Note: the PDK is modified. The flow below ran on ASAP7 with modified .lib files, in which the cells' delays, pin capacitances and power were randomly rescaled. The results are therefore not those of the original ASAP7. The other PDK files (.lef, .gds, wire RC) are unchanged.

===== src/rtl/clkdiv_prog.sv =====
// Multi-channel programmable clock-enable divider: per-channel divided square wave
// with fall/rise strobes; new divisors commit only at a period boundary.
module clkdiv_prog #(
  parameter int unsigned NCH     = 4,
  parameter int unsigned W       = 16,
  parameter int unsigned DEF_DIV = 256
) (
  input  logic             clk_i,
  input  logic             rstn_i,
  input  logic [NCH-1:0]   en_i,
  input  logic             sync_i,
  input  logic [NCH-1:0]   load_i,
  input  logic [NCH*W-1:0] div_i,
  output logic [NCH-1:0]   busy_o,
  output logic [NCH-1:0]   dclk_o,
  output logic [NCH-1:0]   tick_o,
  output logic [NCH-1:0]   rise_o
);

  localparam logic [W-1:0] DEF_D = W'(DEF_DIV);

  logic [NCH-1:0][W-1:0] cnt_q, cnt_d;
  logic [NCH-1:0][W-1:0] act_q, act_d;
  logic [NCH-1:0][W-1:0] pend_q, pend_d;
  logic [NCH-1:0]        busy_q, busy_d;
  logic [NCH-1:0]        dclk_q, dclk_d;
  logic [NCH-1:0]        tick_q, tick_d;
  logic [NCH-1:0]        rise_q, rise_d;

  function automatic logic [W-1:0] clamp2(input logic [W-1:0] v);
    return (v < W'(2)) ? W'(2) : v;
  endfunction

  // Per-channel next state: sync beats load-while-idle beats normal counting.
  always_comb begin
    logic [W-1:0] div_c;
    logic [W-1:0] cnt_nxt;
    logic [W-1:0] act_n;
    logic         wrap;
    logic         dclk_n;
    cnt_d  = cnt_q;
    act_d  = act_q;
    pend_d = pend_q;
    busy_d = busy_q;
    dclk_d = dclk_q;
    tick_d = '0;
    rise_d = '0;
    for (int c = 0; c < NCH; c++) begin
      div_c   = clamp2(div_i[c*W +: W]);
      wrap    = (cnt_q[c] == act_q[c] - W'(1));
      cnt_nxt = wrap ? '0 : cnt_q[c] + W'(1);
      act_n   = act_q[c];
      dclk_n  = dclk_q[c];
      if (sync_i) begin
        cnt_d[c]  = '0;
        dclk_d[c] = 1'b0;
        busy_d[c] = 1'b0;
        if (load_i[c]) begin
          act_d[c]  = div_c;
          pend_d[c] = div_c;
        end else if (busy_q[c]) begin
          act_d[c] = pend_q[c];
        end
      end else if (load_i[c] && !en_i[c]) begin
        act_d[c]  = div_c;
        pend_d[c] = div_c;
        cnt_d[c]  = '0;
        dclk_d[c] = 1'b0;
        busy_d[c] = 1'b0;
      end else if (en_i[c]) begin
        if (load_i[c]) pend_d[c] = div_c;
        if (wrap) begin
          // A load landing on the wrap edge commits directly.
          if (load_i[c])      act_n = div_c;
          else if (busy_q[c]) act_n = pend_q[c];
          busy_d[c] = 1'b0;
        end else begin
          busy_d[c] = busy_q[c] | load_i[c];
        end
        dclk_n    = (cnt_nxt >= (act_n >> 1));
        act_d[c]  = act_n;
        cnt_d[c]  = cnt_nxt;
        dclk_d[c] = dclk_n;
        tick_d[c] = wrap;
        rise_d[c] = !dclk_q[c] && dclk_n;
      end
    end
  end

  always_ff @(posedge clk_i or negedge rstn_i) begin
    if (!rstn_i) begin
      cnt_q  <= '0;
      act_q  <= {NCH{DEF_D}};
      pend_q <= {NCH{DEF_D}};
      busy_q <= '0;
      dclk_q <= '0;
      tick_q <= '0;
      rise_q <= '0;
    end else begin
      cnt_q  <= cnt_d;
      act_q  <= act_d;
      pend_q <= pend_d;
      busy_q <= busy_d;
      dclk_q <= dclk_d;
      tick_q <= tick_d;
      rise_q <= rise_d;
    end
  end

  assign busy_o = busy_q;
  assign dclk_o = dclk_q;
  assign tick_o = tick_q;
  assign rise_o = rise_q;

endmodule


===== config.mk =====
export PLATFORM = asap7
export DESIGN_NAME = clkdiv_prog
export DESIGN_NICKNAME = d
export VERILOG_FILES = /design/src/rtl/clkdiv_prog.sv
export SDC_FILE = /design/constraint.sdc
export NUM_CORES = 1
export LEC_CHECK = 0
export ABC_CLOCK_PERIOD_IN_PS = 1155
export BUFFER_PORTS_ARGS = -buffer_cell BUFx3_ASAP7_75t_R
export CORE_ASPECT_RATIO = 0.7
export CORE_UTILIZATION = 23
export CORNER = WC
export CTS_CLUSTER_DIAMETER = 8
export CTS_CLUSTER_SIZE = 30
export DETAILED_ROUTE_END_ITERATION = 8
export GPL_ROUTABILITY_DRIVEN = 0
export GPL_TIMING_DRIVEN = 1
export MAX_ROUTING_LAYER = M5
export PLACE_DENSITY = 0.45
export SLEW_MARGIN = 25
export SYNTH_ARGS = -nofsm -noshare
export SYNTH_HDL_FRONTEND = slang
export SYNTH_SLANG_ARGS = --single-unit
export WC_NLDM_LIB_FILES = /design/modified/asap7sc7p5t_AO_RVT_SS_nldm_211120.lib /design/modified/asap7sc7p5t_INVBUF_RVT_SS_nldm_220122.lib /design/modified/asap7sc7p5t_OA_RVT_SS_nldm_211120.lib /design/modified/asap7sc7p5t_SIMPLE_RVT_SS_nldm_211120.lib /design/modified/asap7sc7p5t_SEQ_RVT_SS_nldm_220123.lib

===== constraint.sdc =====
# times in ps, capacitances in fF
create_clock -name clk_i -period 1155 [get_ports clk_i]
set_input_delay 231 -clock clk_i [delete_from_list [all_inputs] [get_ports clk_i]]
set_output_delay 231 -clock clk_i [all_outputs]
set_load 5 [all_outputs]

===== asap7_excerpts/config.mk =====
# From asap7/config.mk (excerpt)
# The design's config.mk overrides what is set with ?=.
export DONT_USE_CELLS          = *x1p*_ASAP7* *xp*_ASAP7*
export DONT_USE_CELLS          += SDF* ICG*
export MIN_ROUTING_LAYER       ?= M2
export MIN_CLK_ROUTING_LAYER   ?= M4
export MAX_ROUTING_LAYER       ?= M7

===== asap7_excerpts/tech.lef =====
# From asap7/lef/asap7_tech_1x_201209.lef (excerpt)
LAYER M2
  TYPE ROUTING ;
  DIRECTION HORIZONTAL ;
  WIDTH 0.018 ;
  PITCH 0.045 0.036 ;
END M2
LAYER M3
  TYPE ROUTING ;
  DIRECTION VERTICAL ;
  PITCH 0.036 ;
  WIDTH 0.018 ;
END M3
LAYER M4
  TYPE ROUTING ;
  DIRECTION HORIZONTAL ;
  PITCH 0.048 ;
  WIDTH 0.024 ;
END M4
LAYER M5
  TYPE ROUTING ;
  DIRECTION VERTICAL ;
  PITCH 0.048 ;
  WIDTH 0.024 ;
END M5
LAYER M6
  TYPE ROUTING ;
  DIRECTION HORIZONTAL ;
  PITCH 0.064 ;
  WIDTH 0.032 ;
END M6
LAYER M7
  TYPE ROUTING ;
  DIRECTION VERTICAL ;
  PITCH 0.064 ;
  WIDTH 0.032 ;
  TYPE ROUTING ;
  DIRECTION VERTICAL ;
END M7
# From asap7/lef/asap7sc7p5t_28_R_1x_220121a.lef (excerpt)
SITE asap7sc7p5t
  CLASS CORE ;
  SIZE 0.054 BY 0.270 ;
END asap7sc7p5t

===== asap7_excerpts/setRC.tcl =====
# From asap7/setRC.tcl (excerpt)
# Resistance in kohm and capacitance in fF, per um of wire. Final timing uses extracted values instead.
set_layer_rc -layer M2 -resistance 4.62311E-02 -capacitance 1.84542E-01
set_layer_rc -layer M3 -resistance 3.63251E-02 -capacitance 1.53955E-01
set_layer_rc -layer M4 -resistance 2.03083E-02 -capacitance 1.89434E-01
set_layer_rc -layer M5 -resistance 1.93005E-02 -capacitance 1.71593E-01
set_layer_rc -layer M6 -resistance 1.18619E-02 -capacitance 1.76146E-01
set_layer_rc -layer M7 -resistance 1.25311E-02 -capacitance 1.47030E-01
set_wire_rc -signal -resistance 3.23151E-02 -capacitance 1.73323E-01
set_wire_rc -clock -resistance 5.13971E-02 -capacitance 1.44549E-01

===== asap7_excerpts/modified/cells.lib =====
/* Modified .lib (not the original ASAP7 values) */
/* Excerpt of the modified library that the flow read. It holds, for a selection of cell families,
   the type with the most total area after synthesis of run 1. Some cells of the worst setup path
   after layout of run 1 are included. Some of that path's arcs have their delay table, with only
   the index points near the path's slews and loads. Of an arc's conditions, only those that set its
   delay on the path are kept. The other tables are samples, cut to their first index points. Units
   and nominal conditions, the same in each file, are given once. Other cells, attributes and tables
   are omitted. */
/* /design/modified/asap7sc7p5t_AO_RVT_SS_nldm_211120.lib (modified) */
library (asap7sc7p5t_AO_RVT_SS_nldm_211120) {
  delay_model : table_lookup;
  capacitive_load_unit (1,ff);
  leakage_power_unit : "1pW";
  time_unit : "1ps";
  voltage_unit : "1V";
  nom_voltage : 0.63;
  lu_table_template (delay_template_7x7_x1) {
    variable_1 : input_net_transition;
    variable_2 : total_output_net_capacitance;
  }
  power_lut_template (power_template_7x7_x1) {
    variable_1 : input_transition_time;
    variable_2 : total_output_net_capacitance;
  }
  cell (AO21x1_ASAP7_75t_R) {
    area : 0.08748;
    leakage_power () {
      value : 1084.99;
    }
    pin (Y) {
      direction : output;
      function : "(A1 * A2) + (B)";
      timing () {
        related_pin : "A2";
        timing_sense : positive_unate;
        timing_type : combinational;
        cell_rise (delay_template_7x7_x1) {
          index_1 ("5, 10, 20");
          index_2 ("0.72, 1.44, 2.88");
          values ( \
            "13.2114, 16.0368, 21.2281", \
            "14.0122, 16.8303, 22.0245", \
            "15.7812, 18.5934, 23.7971" \
          );
        }
      }
      internal_power () {
        related_pin : "B";
        when : "(!A1 * !A2)";
        rise_power (power_template_7x7_x1) {
          index_1 ("5, 10, 20");
          index_2 ("0.72, 1.44");
          values ( \
            "0.104861, 0.108301", \
            "0.101823, 0.105396", \
            "0.0962384, 0.0993999" \
          );
        }
      }
    }
    pin (A1) {
      direction : input;
      capacitance : 0.442475;
      rise_capacitance : 0.442475;
      fall_capacitance : 0.436072;
    }
    pin (A2) {
      direction : input;
      capacitance : 0.454297;
      rise_capacitance : 0.454092;
      fall_capacitance : 0.454297;
    }
    pin (B) {
      direction : input;
      capacitance : 0.455061;
      rise_capacitance : 0.451793;
      fall_capacitance : 0.455061;
    }
  }
}
/* /design/modified/asap7sc7p5t_INVBUF_RVT_SS_nldm_220122.lib (modified) */
library (asap7sc7p5t_INVBUF_RVT_SS_nldm_211120) {
  lu_table_template (delay_template_7x7_x1) {
    variable_1 : input_net_transition;
    variable_2 : total_output_net_capacitance;
  }
  cell (BUFx2_ASAP7_75t_R) {
    area : 0.0729;
    leakage_power () {
      value : 1452.14;
    }
    pin (Y) {
      direction : output;
      function : "A";
      timing () {
        related_pin : "A";
        timing_sense : positive_unate;
        timing_type : combinational;
        cell_rise (delay_template_7x7_x1) {
          index_1 ("5, 10, 20");
          index_2 ("1.44, 2.88");
          values ( \
            "19.0375, 23.1697", \
            "20.5173, 24.668", \
            "23.3197, 27.4329" \
          );
        }
      }
    }
    pin (A) {
      direction : input;
      capacitance : 0.379875;
      rise_capacitance : 0.379875;
      fall_capacitance : 0.379781;
    }
  }
  cell (INVx1_ASAP7_75t_R) {
    area : 0.04374;
    leakage_power () {
      value : 523.297;
    }
    pin (Y) {
      direction : output;
      function : "!A";
      timing () {
        related_pin : "A";
        timing_sense : negative_unate;
        timing_type : combinational;
        cell_rise (delay_template_7x7_x1) {
          index_1 ("5, 10, 20");
          index_2 ("0.72, 1.44");
          values ( \
            "6.45842, 9.50515", \
            "7.60858, 10.6763", \
            "9.8865, 13.0187" \
          );
        }
      }
    }
    pin (A) {
      direction : input;
      capacitance : 0.480376;
      rise_capacitance : 0.480376;
      fall_capacitance : 0.479833;
    }
  }
}
/* /design/modified/asap7sc7p5t_OA_RVT_SS_nldm_211120.lib (modified) */
library (asap7sc7p5t_OA_RVT_SS_nldm_211120) {
  lu_table_template (delay_template_7x7_x1) {
    variable_1 : input_net_transition;
    variable_2 : total_output_net_capacitance;
  }
  power_lut_template (power_template_7x7_x1) {
    variable_1 : input_transition_time;
    variable_2 : total_output_net_capacitance;
  }
  cell (OA21x2_ASAP7_75t_R) {
    area : 0.10206;
    pin (Y) {
      direction : output;
      function : "(A1 * B) + (A2 * B)";
      timing () {
        related_pin : "A2";
        timing_sense : positive_unate;
        timing_type : combinational;
        cell_rise (delay_template_7x7_x1) {
          index_1 ("20, 40");
          index_2 ("1.44, 2.88");
          values ( \
            "19.2777, 22.4953", \
            "22.8168, 26.0206" \
          );
        }
      }
    }
    pin (A1) {
      direction : input;
      capacitance : 0.389884;
      rise_capacitance : 0.386332;
      fall_capacitance : 0.389884;
    }
    pin (A2) {
      direction : input;
      capacitance : 0.412622;
      rise_capacitance : 0.412622;
      fall_capacitance : 0.41203;
    }
    pin (B) {
      direction : input;
      capacitance : 0.404022;
      rise_capacitance : 0.404022;
      fall_capacitance : 0.399416;
    }
  }
  cell (OAI21x1_ASAP7_75t_R) {
    area : 0.11664;
    leakage_power () {
      value : 1221.89;
    }
    pin (Y) {
      direction : output;
      function : "(!A1 * !A2) + (!B)";
      internal_power () {
        related_pin : "B";
        when : "(!A1 * A2)";
        rise_power (power_template_7x7_x1) {
          index_1 ("5, 10, 20");
          index_2 ("0.72, 1.44");
          values ( \
            "0.452945, 0.458612", \
            "0.444894, 0.450549", \
            "0.434036, 0.441654" \
          );
        }
      }
    }
    pin (A1) {
      direction : input;
      capacitance : 0.781462;
      rise_capacitance : 0.781462;
      fall_capacitance : 0.774045;
    }
    pin (A2) {
      direction : input;
      capacitance : 0.664519;
      rise_capacitance : 0.664519;
      fall_capacitance : 0.663099;
    }
    pin (B) {
      direction : input;
      capacitance : 0.887346;
      rise_capacitance : 0.886646;
      fall_capacitance : 0.887346;
    }
  }
}
/* /design/modified/asap7sc7p5t_SIMPLE_RVT_SS_nldm_211120.lib (modified) */
library (asap7sc7p5t_SIMPLE_RVT_SS_nldm_211120) {
  lu_table_template (delay_template_7x7_x1) {
    variable_1 : input_net_transition;
    variable_2 : total_output_net_capacitance;
  }
  cell (AND2x2_ASAP7_75t_R) {
    area : 0.08748;
    leakage_power () {
      value : 835.63;
    }
    pin (Y) {
      direction : output;
      function : "(A * B)";
    }
    pin (A) {
      direction : input;
      capacitance : 0.407221;
      rise_capacitance : 0.407221;
      fall_capacitance : 0.39781;
    }
    pin (B) {
      direction : input;
      capacitance : 0.446253;
      rise_capacitance : 0.445798;
      fall_capacitance : 0.446253;
    }
  }
  cell (AND3x2_ASAP7_75t_R) {
    area : 0.10206;
    pin (Y) {
      direction : output;
      function : "(A * B * C)";
      timing () {
        related_pin : "B";
        timing_sense : positive_unate;
        timing_type : combinational;
        cell_rise (delay_template_7x7_x1) {
          index_1 ("40, 80, 160");
          index_2 ("2.88, 5.76");
          values ( \
            "46.2741, 55.4179", \
            "53.8433, 63.1293", \
            "65.3461, 74.7773" \
          );
        }
      }
    }
    pin (A) {
      direction : input;
      capacitance : 0.498742;
      rise_capacitance : 0.498585;
      fall_capacitance : 0.498742;
    }
    pin (B) {
      direction : input;
      capacitance : 0.463629;
      rise_capacitance : 0.463629;
      fall_capacitance : 0.454966;
    }
    pin (C) {
      direction : input;
      capacitance : 0.493422;
      rise_capacitance : 0.493422;
      fall_capacitance : 0.483788;
    }
  }
  cell (MAJx2_ASAP7_75t_R) {
    area : 0.13122;
    leakage_power () {
      value : 1695.11;
    }
    pin (Y) {
      direction : output;
      function : "(A * B) + (A * C) + (B * C)";
      timing () {
        related_pin : "A";
        timing_sense : positive_unate;
        timing_type : combinational;
        cell_rise (delay_template_7x7_x1) {
          index_1 ("5, 10, 20");
          index_2 ("1.44, 2.88");
          values ( \
            "20.6115, 24.4397", \
            "21.603, 25.4205", \
            "23.6811, 27.4903" \
          );
        }
      }
    }
    pin (A) {
      direction : input;
      capacitance : 0.389116;
      rise_capacitance : 0.388916;
      fall_capacitance : 0.389116;
    }
    pin (B) {
      direction : input;
      capacitance : 0.732361;
      rise_capacitance : 0.726481;
      fall_capacitance : 0.732361;
    }
    pin (C) {
      direction : input;
      capacitance : 0.617835;
      rise_capacitance : 0.617835;
      fall_capacitance : 0.61664;
    }
  }
  cell (NAND2x1_ASAP7_75t_R) {
    area : 0.08748;
    leakage_power () {
      value : 673.134;
    }
    pin (Y) {
      direction : output;
      function : "(!A) + (!B)";
      timing () {
        related_pin : "A";
        timing_sense : negative_unate;
        timing_type : combinational;
        cell_rise (delay_template_7x7_x1) {
          index_1 ("5, 10, 20, 40");
          index_2 ("1.44, 2.88, 5.76");
          values ( \
            "14.5146, 21.3561, 34.888", \
            "15.7551, 22.625, 36.1332", \
            "18.3382, 25.2083, 38.7883", \
            "23.7563, 30.7457, 44.0575" \
          );
        }
      }
    }
    pin (A) {
      direction : input;
      capacitance : 0.786164;
      rise_capacitance : 0.786164;
      fall_capacitance : 0.758557;
    }
    pin (B) {
      direction : input;
      capacitance : 0.785777;
      rise_capacitance : 0.785699;
      fall_capacitance : 0.785777;
    }
  }
  cell (NOR2x1_ASAP7_75t_R) {
    area : 0.08748;
    leakage_power () {
      value : 622.164;
    }
    pin (Y) {
      direction : output;
      function : "(!A * !B)";
      timing () {
        related_pin : "A";
        timing_sense : negative_unate;
        timing_type : combinational;
        cell_rise (delay_template_7x7_x1) {
          index_1 ("5, 10, 20");
          index_2 ("0.72, 1.44");
          values ( \
            "9.62184, 12.8304", \
            "10.748, 13.9804", \
            "12.6975, 15.954" \
          );
        }
      }
    }
    pin (A) {
      direction : input;
      capacitance : 0.977813;
      rise_capacitance : 0.949616;
      fall_capacitance : 0.977813;
    }
    pin (B) {
      direction : input;
      capacitance : 0.99388;
      rise_capacitance : 0.99388;
      fall_capacitance : 0.992088;
    }
  }
  cell (OR3x1_ASAP7_75t_R) {
    area : 0.08748;
    leakage_power () {
      value : 672.974;
    }
    pin (Y) {
      direction : output;
      function : "(A) + (B) + (C)";
      timing () {
        related_pin : "A";
        timing_sense : positive_unate;
        timing_type : combinational;
        cell_rise (delay_template_7x7_x1) {
          index_1 ("20, 40, 80, 160");
          index_2 ("23.04, 46.08");
          values ( \
            "87.1094, 163.586", \
            "90.0557, 166.534", \
            "93.939, 170.425", \
            "99.2217, 175.725" \
          );
        }
      }
    }
    pin (A) {
      direction : input;
      capacitance : 0.439343;
      rise_capacitance : 0.439343;
      fall_capacitance : 0.438751;
    }
    pin (B) {
      direction : input;
      capacitance : 0.408722;
      rise_capacitance : 0.403447;
      fall_capacitance : 0.408722;
    }
    pin (C) {
      direction : input;
      capacitance : 0.409139;
      rise_capacitance : 0.401992;
      fall_capacitance : 0.409139;
    }
  }
  cell (TIEHIx1_ASAP7_75t_R) {
    area : 0.04374;
    leakage_power () {
      value : 0.643256;
    }
    pin (H) {
      direction : output;
      function : "1";
    }
  }
  cell (XNOR2x2_ASAP7_75t_R) {
    area : 0.16038;
    leakage_power () {
      value : 1508.78;
    }
    pin (Y) {
      direction : output;
      function : "(A * B) + (!A * !B)";
      timing () {
        related_pin : "B";
        timing_sense : negative_unate;
        timing_type : combinational;
        when : "!A";
        cell_fall (delay_template_7x7_x1) {
          index_1 ("10, 20");
          index_2 ("1.44, 2.88");
          values ( \
            "42.3454, 46.833", \
            "44.7612, 49.2396" \
          );
        }
      }
    }
    pin (A) {
      direction : input;
      capacitance : 0.631534;
      rise_capacitance : 0.630964;
      fall_capacitance : 0.631534;
    }
    pin (B) {
      direction : input;
      capacitance : 0.601154;
      rise_capacitance : 0.601154;
      fall_capacitance : 0.541554;
    }
  }
}
/* /design/modified/asap7sc7p5t_SEQ_RVT_SS_nldm_220123.lib (modified) */
library (asap7sc7p5t_SEQ_RVT_SS_nldm_220123) {
  lu_table_template (delay_template_7x7) {
    variable_1 : input_net_transition;
    variable_2 : total_output_net_capacitance;
  }
  power_lut_template (passive_power_template_7x1) {
    variable_1 : input_transition_time;
  }
  cell (DFFASRHQNx1_ASAP7_75t_R) {
    area : 0.37908;
    leakage_power () {
      value : 1882.06;
    }
    pin (QN) {
      direction : output;
      function : "IQN";
      timing () {
        related_pin : "CLK";
        timing_sense : non_unate;
        timing_type : rising_edge;
        cell_rise (delay_template_7x7) {
          index_1 ("10, 20");
          index_2 ("5.76, 11.52, 23.04");
          values ( \
            "65.4431, 86.393, 126.487", \
            "67.4563, 88.4039, 128.499" \
          );
        }
      }
    }
    pin (CLK) {
      direction : input;
      capacitance : 0.390584;
      rise_capacitance : 0.390584;
      fall_capacitance : 0.390056;
      internal_power () {
        when : "(!D * !RESETN * !SETN * !QN)";
        rise_power (passive_power_template_7x1) {
          index_1 ("5, 10, 20");
          values ( \
            "0.29293, 0.29076, 0.287324" \
          );
        }
      }
    }
    pin (D) {
      direction : input;
      capacitance : 0.47503;
      rise_capacitance : 0.47503;
      fall_capacitance : 0.469524;
    }
    pin (RESETN) {
      direction : input;
      capacitance : 0.633622;
      rise_capacitance : 0.633622;
      fall_capacitance : 0.630959;
    }
    pin (SETN) {
      direction : input;
      capacitance : 0.923769;
      rise_capacitance : 0.923769;
      fall_capacitance : 0.92331;
    }
    ff (IQN,IQNN) {
      clear : "!SETN";
      clocked_on : "CLK";
      next_state : "!D";
      preset : "!RESETN";
    }
  }
}

# results with the modified .lib
==> After elaboration in Yosys (flattened, before gate mapping) <==
Cells that the tools add are included.
{ "totals": {"ff_bits": 208, "input_bits": 75} }
{ "classes": {"n_addsub": 8, "n_lt_le_gt_ge": 8, "n_eq_ne": 4, "muxes": 124, "bitwise": 4, "reduce_logical": 28} }
{ "ops": {"columns": ["cell", "n"], "rows": [
  ["16-bit 2-to-1 mux", 72],
  ["16-bit by 1-bit adder with 16-bit output, second input constant", 4],
  ["16-bit == test", 4],
  ["16-bit by 15-bit >= comparator with 1-bit output", 4],
  ["16-bit by 2-bit < comparator with 1-bit output, second input constant", 4],
  ["16-bit by 1-bit subtractor with 16-bit output, second input constant", 4],
  ["1-bit 2-to-1 mux", 52],
  ["3-bit nonzero test", 8],
  ["1-bit logical AND", 8],
  ["1-bit logical NOT", 8],
  ["2-bit AND reduction", 4],
  ["1-bit OR", 4]
]} }

==> Depth between registers and ports, before layout <==
Gate-level depths: netlist of run 1.
{ "logic_depth": {"word_depth": 12, "depth_mapped": 15, "mapped_depth_nobuf": 11} }

==> Worst setup path before layout of run 1 <==
Ideal clock, no wire load.
{ "synth_path": {"path_type": "input -> register", "startpoint": "input load_i[1]", "endpoint": "register act_q[16] in the netlist's numbering", "arrival_ps": 513.2, "required_time_ps": 1137.0, "slack_ps": 623.8, "cell_stages": 9, "path_buffers": 6, "path_cell_list": "BUFx2 > BUFx2 > BUFx2 > BUFx2 > BUFx2 > OR3x1 > BUFx2 > OA211x2 > OAI21x1"} }
{ "synth_between": {"elab_chain_cells": 8, "word_cells_on_any_way": 12, "classes_between": "mux (8); reduce/logical (4)"} }
{ "synth_lines": {"columns": ["item", "line", "text"], "rows": [
  ["start, declared", "12", "input logic [NCH-1:0] load_i,"],
  ["16-bit 2-to-1 mux", "58", "if (load_i[c]) begin"],
  ["16-bit 2-to-1 mux", "72", "if (wrap) begin"],
  ["16-bit 2-to-1 mux", "70", "end else if (en_i[c]) begin"],
  ["16-bit 2-to-1 mux", "64", "end else if (load_i[c] && !en_i[c]) begin"],
  ["16-bit 2-to-1 mux", "54", "if (sync_i) begin"],
  ["16-bit 2-to-1 mux", "70", null],
  ["16-bit 2-to-1 mux", "64", null],
  ["16-bit 2-to-1 mux", "54", null],
  ["end signal, assigned", "93", "act_q <= {NCH{DEF_D}};"],
  ["end signal, assigned", "101", "act_q <= act_d;"],
  ["end, declared", "23", "logic [NCH-1:0][W-1:0] act_q, act_d;"]
]} }
Several ways; a longest one is shown, not always the timed one. The select of a mux whose other input is x is not followed.
A chain may end at the register's enable or synchronous reset.

==> Final worst setup path of run 1 <==
{ "layout_path": {"startpoint": "register act_q[20] in the netlist's numbering", "endpoint": "register rise_q[1], in the netlist rise_o[1]"} }
{ "layout_between": {"elab_chain_cells": 11, "word_cells_on_any_way": 14, "classes_between": "add/sub (1); order compare (1); eq/ne (1); mux (10); reduce/logical (1)"} }
{ "layout_lines": {"columns": ["item", "line", "text"], "rows": [
  ["16-bit by 1-bit subtractor with 16-bit output or 16-bit 2-to-1 mux (tied branches)", null, null],
  ["16-bit == test or 16-bit 2-to-1 mux (tied branches)", null, null],
  ["16-bit 2-to-1 mux", "72", null],
  ["16-bit 2-to-1 mux", "70", null],
  ["16-bit 2-to-1 mux", "64", null],
  ["16-bit 2-to-1 mux", "54", null],
  ["16-bit by 15-bit >= comparator with 1-bit output *", "80", "dclk_n = (cnt_nxt >= (act_n >> 1));"],
  ["1-bit logical AND *", "85", "rise_d[c] = !dclk_q[c] && dclk_n;"],
  ["1-bit 2-to-1 mux *", "70", null],
  ["1-bit 2-to-1 mux *", "64", null],
  ["1-bit 2-to-1 mux *", "54", null],
  ["via rise_d[1]", "28", "logic [NCH-1:0] rise_q, rise_d;"],
  ["end signal, assigned", "106", "rise_q <= rise_d;"],
  ["end, declared", "28", null]
]} }
Mark *: on every way through the listed nets, which the timed path passes. The rest lies on a longest branch. The select of a mux whose other input is x is not followed.

==> Cells and area after synthesis of run 1, for the excerpt's cell types <==
{ "synth_cells_by_type": {"columns": ["cell", "n", "total_area_um2"], "rows": [
  ["DFFASRHQNx1", 208, 78.849],
  ["AO21x1", 195, 17.059],
  ["OAI21x1", 146, 17.029],
  ["BUFx2", 219, 15.965],
  ["XNOR2x2", 86, 13.793],
  ["NAND2x1", 134, 11.722],
  ["OA21x2", 110, 11.227],
  ["AND2x2", 128, 11.197],
  ["NOR2x1", 104, 9.098],
  ["INVx1", 144, 6.299],
  ["OR3x1", 62, 5.424],
  ["MAJx2", 11, 1.443],
  ["AND3x2", 2, 0.204],
  ["TIEHIx1", 1, 0.044],
  ["other types (38)", 597, 74.271],
  ["all cells", 2147, 273.623]
]} }

==> Slew, load and delay along the final worst setup path of run 1 <==
Extracted parasitics: loads include the wires, and delays are computed at the effective capacitance, not at the whole load.
{ "layout_path_start": {"path_type": "register -> register", "launch_clk_at_ps": 95.5} }
{ "layout_arcs": {"columns": ["cell", "pins", "edge_in_out", "input_wire_delay_ps", "input_slew_ps", "load_fF", "arc_delay_ps", "t_out_ps"], "rows": [
  ["DFFASRHQNx1", "CLK -> QN", "rise -> rise", 0.0, 14.9, 7.23, 71.0, 166.5],
  ["AND3x2", "B -> Y", "rise -> rise", 1.8, 67.8, 4.41, 56.2, 224.5],
  ["AND4x2", "C -> Y", "rise -> rise", 0.5, 37.6, 4.17, 58.9, 283.9],
  ["AND3x1", "C -> Y", "rise -> rise", 0.1, 39.2, 0.74, 34.2, 318.3],
  ["XNOR2x2", "B -> Y", "rise -> fall", 0.1, 17.5, 1.42, 44.0, 362.4],
  ["NAND2x1", "A -> Y", "fall -> rise", 0.1, 14.9, 3.12, 24.8, 387.3],
  ["OR3x1", "A -> Y", "rise -> rise", 0.4, 40.6, 26.74, 95.4, 483.1],
  ["AND3x1", "A -> Y", "rise -> rise", 16.1, 220.9, 0.72, 59.3, 558.6],
  ["OA21x2", "A2 -> Y", "rise -> rise", 0.1, 21.0, 1.86, 20.3, 578.9],
  ["AND2x4", "A -> Y", "rise -> rise", 0.3, 12.5, 1.11, 21.6, 600.8],
  ["AO21x1", "A2 -> Y", "rise -> rise", 0.2, 9.9, 1.56, 17.2, 618.1],
  ["AND3x2", "C -> Y", "rise -> rise", 0.3, 15.8, 0.56, 33.1, 651.4]
]} }
{ "layout_capture": {"arrival_ps": 651.5, "required_time_ps": 1229.1, "slack_ps": 577.6} }

# results with the modified .lib
==> results of run 1 <==
[synthesized netlist by cell type, drive strengths merged (4+ instances only)]
cell and n:
AND2 131, AND3 66, AND4 36, AND5 16, AO21 196, AO22 14
AO221 51, AO31 4, AO32 43, AOI21 34, AOI211 6, AOI22 10
AOI221 7, BUF 264, DFFASRHQN 208, INV 146, MAJ 11, NAND2 134
NAND3 10, NOR2 104, NOR3 11, OA21 110, OA211 61, OA31 4
OAI21 146, OAI22 13, OR2 50, OR3 62, OR4 36, OR5 20
XNOR2 88, XOR2 44
[kinds of logic after synthesis]
logic type	count (synthesis)	share of synthesized area
AOI/OAI and AO/OA	709	0.294
xor gates and xnor gates	132	0.0775
adders and majority gates	11	0.00528
buffers and inverters	410	0.100
DFF	208	0.288
other	1	0.000160
and+or+nand+nor	676	0.235
[registers in the layout, summed over array words and instances, names as in the netlist]
| signal | flops |
|---|---|
| rise_o | 4 |
| dclk_o | 4 |
| act_q | 64 |
| cnt_q | 64 |
| busy_o | 4 |
| pend_q | 64 |
| tick_o | 4 |
[per-layer routing]
layer | part of all wire | vias up | GRT usage
M7 | 0 | - | -
M6 | 0 | 0 | -
M5 | 0.036 | 0 | 0.0149
M4 | 0.062 | 135 | 0.0108
M3 | 0.44 | 1012 | 0.117
M2 | 0.46 | 12100 | 0.174
M1 | - | 7421 | -
[worst paths after layout]
check	slack, ps	cells past startpoint	startpoint	end
setup / recovery	578	11	act_q[20]	rise_o[1]
hold / removal	39	1	pend_q[34]	pend_q[34]
setup reg to reg	578	11	act_q[20]	rise_o[1]
hold reg to reg	39	1	pend_q[34]	pend_q[34]
max in group asynchronous	758	3	rstn_i	pend_q[56]
min in group asynchronous	171	1	rstn_i	cnt_q[18]
[report_power, final]
| part | switching (mW) | leakage (nW) | total, mW | internal, mW |
|---|---|---|---|---|
| logic | 0.0761 | 1350 | 0.210 | 0.133 |
| clock network | 0.0774 | 147 | 0.198 | 0.120 |
| registers | 0.0242 | 212 | 0.214 | 0.189 |
| total | 0.178 | 1700 | 0.621 | 0.442 |
[final cells by class]
type,instances,area [µm²],share of cell area
Tie cell,208,9.10,0.0314
Tap cell,266,7.76,0.0268
Timing Repair Buffer,101,9.54,0.0329
Clock inverter,14,3.28,0.0113
Multi-Input combinational cell,1528,167,0.577
Sequential cell,208,78.8,0.272
Clock buffer,26,7.45,0.0257
Inverter,146,6.44,0.0222
[critical path, stage by stage, from the launching register on]
cell         delay [ps]
DFFASRHQNx1          71
AND3x2               56
AND4x2               59
AND3x1               34
XNOR2x2              44
NAND2x1              25
OR3x1                95
AND3x1               59
OA21x2               20
AND2x4               22
AO21x1               17
AND3x2               33
[per-stage QoR]
step           worst slack, ps  instance area, µm²  hold slack, ps  total power [mW]  instances
2_1_floorplan              624                 283            37.9             0.410       2354
3_3_place_gp               546                 278            39.4             0.424       2453
3_5_place_dp               563                 279            39.7             0.425       2457
4_1_cts                    587                 290            39.6             0.625       2497
5_1_grt                    561                 290            40.2             0.643       2497
6_report                   578                 290            39.2             0.621       2497
==> flow_summary.ini, run 1 <==
[worst_setup_path]
end_kind = register
crit_required_ps = 1229
cp_max_fo = 38
critPathKind = register to register
crit_arrival_ps = 651
critPathLaunchType = register

[clock_tree]
ctsHoldBuffers = 0
clock_path_buffers = 3
post-cts-setup-buffer-count = 0
cts.root.buffer_cell = BUFx8
cts_buffers = 22
insertion_delay_ps = 95
htreeDepth = 1
cts_sinks = 208
cts_tree = built
cts_resized = 0
clk_pin_slew_ps = 15

[synth]
ys_async_sr_fraction = 1.00
yosysWarnings = 1
synth_cell_types = 52
synth_area_leaders = DFFASRHQNx1 29%, AO21x1 6.2%, OAI21x1 6.2%
ys_ff_latch = 208
synth_top_area_cell = DFFASRHQNx1
syn_area_um2 = 274
synth_seq_area_share = 0.288
synth_top_area_frac = 0.288
synth_area_per_cell_um2 = 0.127
synthCells = 2147
synth_top_flop_cell = DFFASRHQNx1

[sta]
fmax_mhz = 1730
rsz0062_at_grt = no
worstMarginPinSlew_ps = 225
finalCriticalPeriod_ps = 577
hold_viol = 0
tns_ps = 0
setup_viol_count_final = 0
skew_ps = 8.66
max_slew_margin = 0.298
period_share = 0.500
maxSlewViolCount = 0

[die]
fp.dieW_um = 43.2
initial_core_util = 0.232
die_h_um = 30.9
core_region_area_mm2 = 0.00118
num_rows = 106
io_pins = 91
dieArea_mm2 = 0.00133

[grt]
grt_max_degree = 90
grt_overflow_total = 0
grt_pass1_vias = 18200
grt_pass1_wl_um = 11000
grt_use_total = 0.0842

[run]
drv_cap = 0

[detailed_routing]
dr_wl_m4_um = 460
wl_per_cell_um = 2.96
drt_wl_total_um = 7400
ant_nets = 0
wl_m3_um = 3260
via_count = 20600
initialDrtViolationCount = 536
vias_per_cell = 8.26
drc_errors = 0
wl_m2_um = 3420
firstDrtPassIters = 5

[layout]
utilization = 0.246
final_layout_size_suffix_gt1_frac = 0.300
diodes = 0
final_cell_mix = 208 x DFFASRHQNx1, 208 x TIEHIx1, 195 x AO21x1, 146 x OAI21x1, 143 x INVx1
layout.nets = 2290
area_delta_synth_final_pct = 5.86
num-fill-cells = 5107

[place]
numPortBuffers = 90
hpwl_um = 5390

[run_status]
status = finished clean

[power_and_ir_drop]
p_per_area_mw_per_mm2 = 2150
leakagePower_nw = 1700
ir_drop_mv = 0.909

[hold_path]
hold_class = register to register
Note: power is estimated with default switching activity, not from simulation.
==> run 2, diff against run 1 <==
--- a/config.mk
+++ b/config.mk
@@ -5,7 +5,7 @@
 export SDC_FILE = /design/constraint.sdc
 export NUM_CORES = 1
 export LEC_CHECK = 0
-export ABC_CLOCK_PERIOD_IN_PS = 1155
+export ABC_CLOCK_PERIOD_IN_PS = 550
 export BUFFER_PORTS_ARGS = -buffer_cell BUFx3_ASAP7_75t_R
 export CORE_ASPECT_RATIO = 0.7
 export CORE_UTILIZATION = 23
==> constraint.sdc (replaced) <==
# times in ps, capacitances in fF
create_clock -name clk_i -period 550 [get_ports clk_i]
set_input_delay 110 -clock clk_i [delete_from_list [all_inputs] [get_ports clk_i]]
set_output_delay 110 -clock clk_i [all_outputs]
set_load 5 [all_outputs]
# results with the modified .lib
==> run 2 against run 1 <==
Against the previous run: register-to-register slack lost 530 ps; clock power increased by 95%; sequential power grew 110%; global-route usage rose by 0.10 points; sequential share of layout area fell by 0.19 points; wire length increased by 2.0%; worst hold slack worse by 21 ps; non-clock buffer count up 24; cell area grew 0.69%; worst setup slack got worse by 530 ps.
==> flow_summary.ini, run 2 (synthesis gave the netlist of run 1 again) <==
[run_status]
status = finished clean

[sta]
finalCriticalPeriod_ps = 499
skew_ps = 9.95
setup_viol_count_final = 0
period_share = 0.907
worstMarginPinSlew_ps = 159
maxSlewViolCount = 0
tns_ps = 0
hold_viol = 0
fmax_mhz = 2010
rsz0062_at_grt = no
max_slew_margin = 0.503
hold_ws_ps = 18.4
fin_ws_ps = 51.4

[worst_setup_path]
worstPathCellList = AND3x2 -> AND4x2 -> XNOR2x1 -> AO221x1 -> AND4x2 -> AND3x1 -> AND3x1 -> OA21x2 -> AND2x4 -> AO21x1 -> AND3x2
crit_arrival_ps = 575
critPathKind = register to register
end_kind = register
cp_max_fo = 8
max_stage_delay_ps = 66
critPathLaunchType = register
crit_required_ps = 627
crit_slowest_cell = AND3x1

[detailed_routing]
initialDrtViolationCount = 601
via_count = 20900
drt_wl_total_um = 7550
ant_nets = 0
wl_per_cell_um = 3.00
firstDrtPassIters = 4
vias_per_cell = 8.29
drc_errors = 0

[grt]
grt_pass1_vias = 18200
grt_use_total = 0.0852
grt_overflow_total = 0
grt_pass1_wl_um = 11100
grt_max_degree = 54

[place]
hpwl_um = 5600
numPortBuffers = 90
place_area_um2 = 282
place_ws_ps = 61.0

[power_and_ir_drop]
ir_drop_mv = 2.03
p_per_area_mw_per_mm2 = 4400
leakagePower_nw = 1760

[die]
die_h_um = 30.9
fp.dieW_um = 43.2
num_rows = 106
io_pins = 91
dieArea_mm2 = 0.00133
initial_core_util = 0.232
core_region_area_mm2 = 0.00118

[layout]
fin_area_um2 = 292
final_layout_size_suffix_gt1_frac = 0.307
diodes = 0
seqCellArea_um2 = 78.8
multi_input_area_um2 = 167
num-fill-cells = 5150
layout.nets = 2314
final_cell_mix = 208 x DFFASRHQNx1, 208 x TIEHIx1, 195 x AO21x1, 146 x OAI21x1, 143 x INVx1
top_regs = act_q (64), cnt_q (64), pend_q (64)
area_delta_synth_final_pct = 6.60

[clock_tree]
htreeDepth = 1
cts_tree = built
cts_resized = 0
clk_pin_slew_ps = 14
post-cts-setup-buffer-count = 0
cts.root.buffer_cell = BUFx8
cts_buffers = 22
clock_path_buffers = 3
ctsHoldBuffers = 0
cts_sinks = 208
insertion_delay_ps = 98

[run]
drv_cap = 0

[hold_path]
hold_class = primary input to async pin
run 2: final cells by class:
cell class	instances	area share
multi-input cells	1528	0.573
flip-flops and latches	208	0.270
repair buffers	125	0.0453
tie cells	208	0.0312
well taps	266	0.0266
clock buffers	25	0.0240
inverters	146	0.0221
clock inverters	14	0.00705
run 2: power by group:
| group | switching (mW) | total [mW] | internal [mW] | leakage [nW] |
|---|---|---|---|---|
| logic | 0.166 | 0.453 | 0.285 | 1410 |
| registers | 0.0474 | 0.445 | 0.397 | 212 |
| clock network | 0.153 | 0.387 | 0.234 | 135 |
run 2: worst paths after layout:
path                         endpoint  slack (ps)       from  depth (start not counted)
setup / recovery            rise_o[1]          51  act_q[20]                         11
hold / removal              cnt_q[18]          18     rstn_i                          1
setup reg to reg            rise_o[1]          51  act_q[20]                         11
hold reg to reg             pend_q[0]          39  pend_q[0]                          1
max in group asynchronous  pend_q[56]         358     rstn_i                          3
min in group clk_i         pend_q[37]          37  div_i[37]                          3
run 2: per-layer routing:
layer  share of wire  vias to the layer above  GRT usage  wire length [µm]
M7                 0                        -          -                 0
M6                 0                        0          -                 0
M5             0.032                        0     0.0143               240
M4             0.063                      139     0.0108               475
M3              0.45                     1041      0.121              3420
M2              0.45                    12200      0.175              3420
M1                 -                     7468          -                 -
run 2: through the flow:
stage	util	power [mW]	std cells
after floorplan	-	0.859	2354
after global placement	0.240	0.899	2480
after detailed placement	0.240	0.900	2480
after CTS	0.247	1.29	2519
after global routing	0.248	1.33	2520
final	0.248	1.28	2520
run 2: worst max-delay path, delay by kind of cell (launching register included):
| kind | cells | cell delay [ps] |
|---|---|---|
| AO/OA/AOI/OAI | 3 | 56 |
| AND/OR/NAND/NOR | 7 | 321 |
| flip-flops | 1 | 66 |
| XOR/XNOR | 1 | 31 |
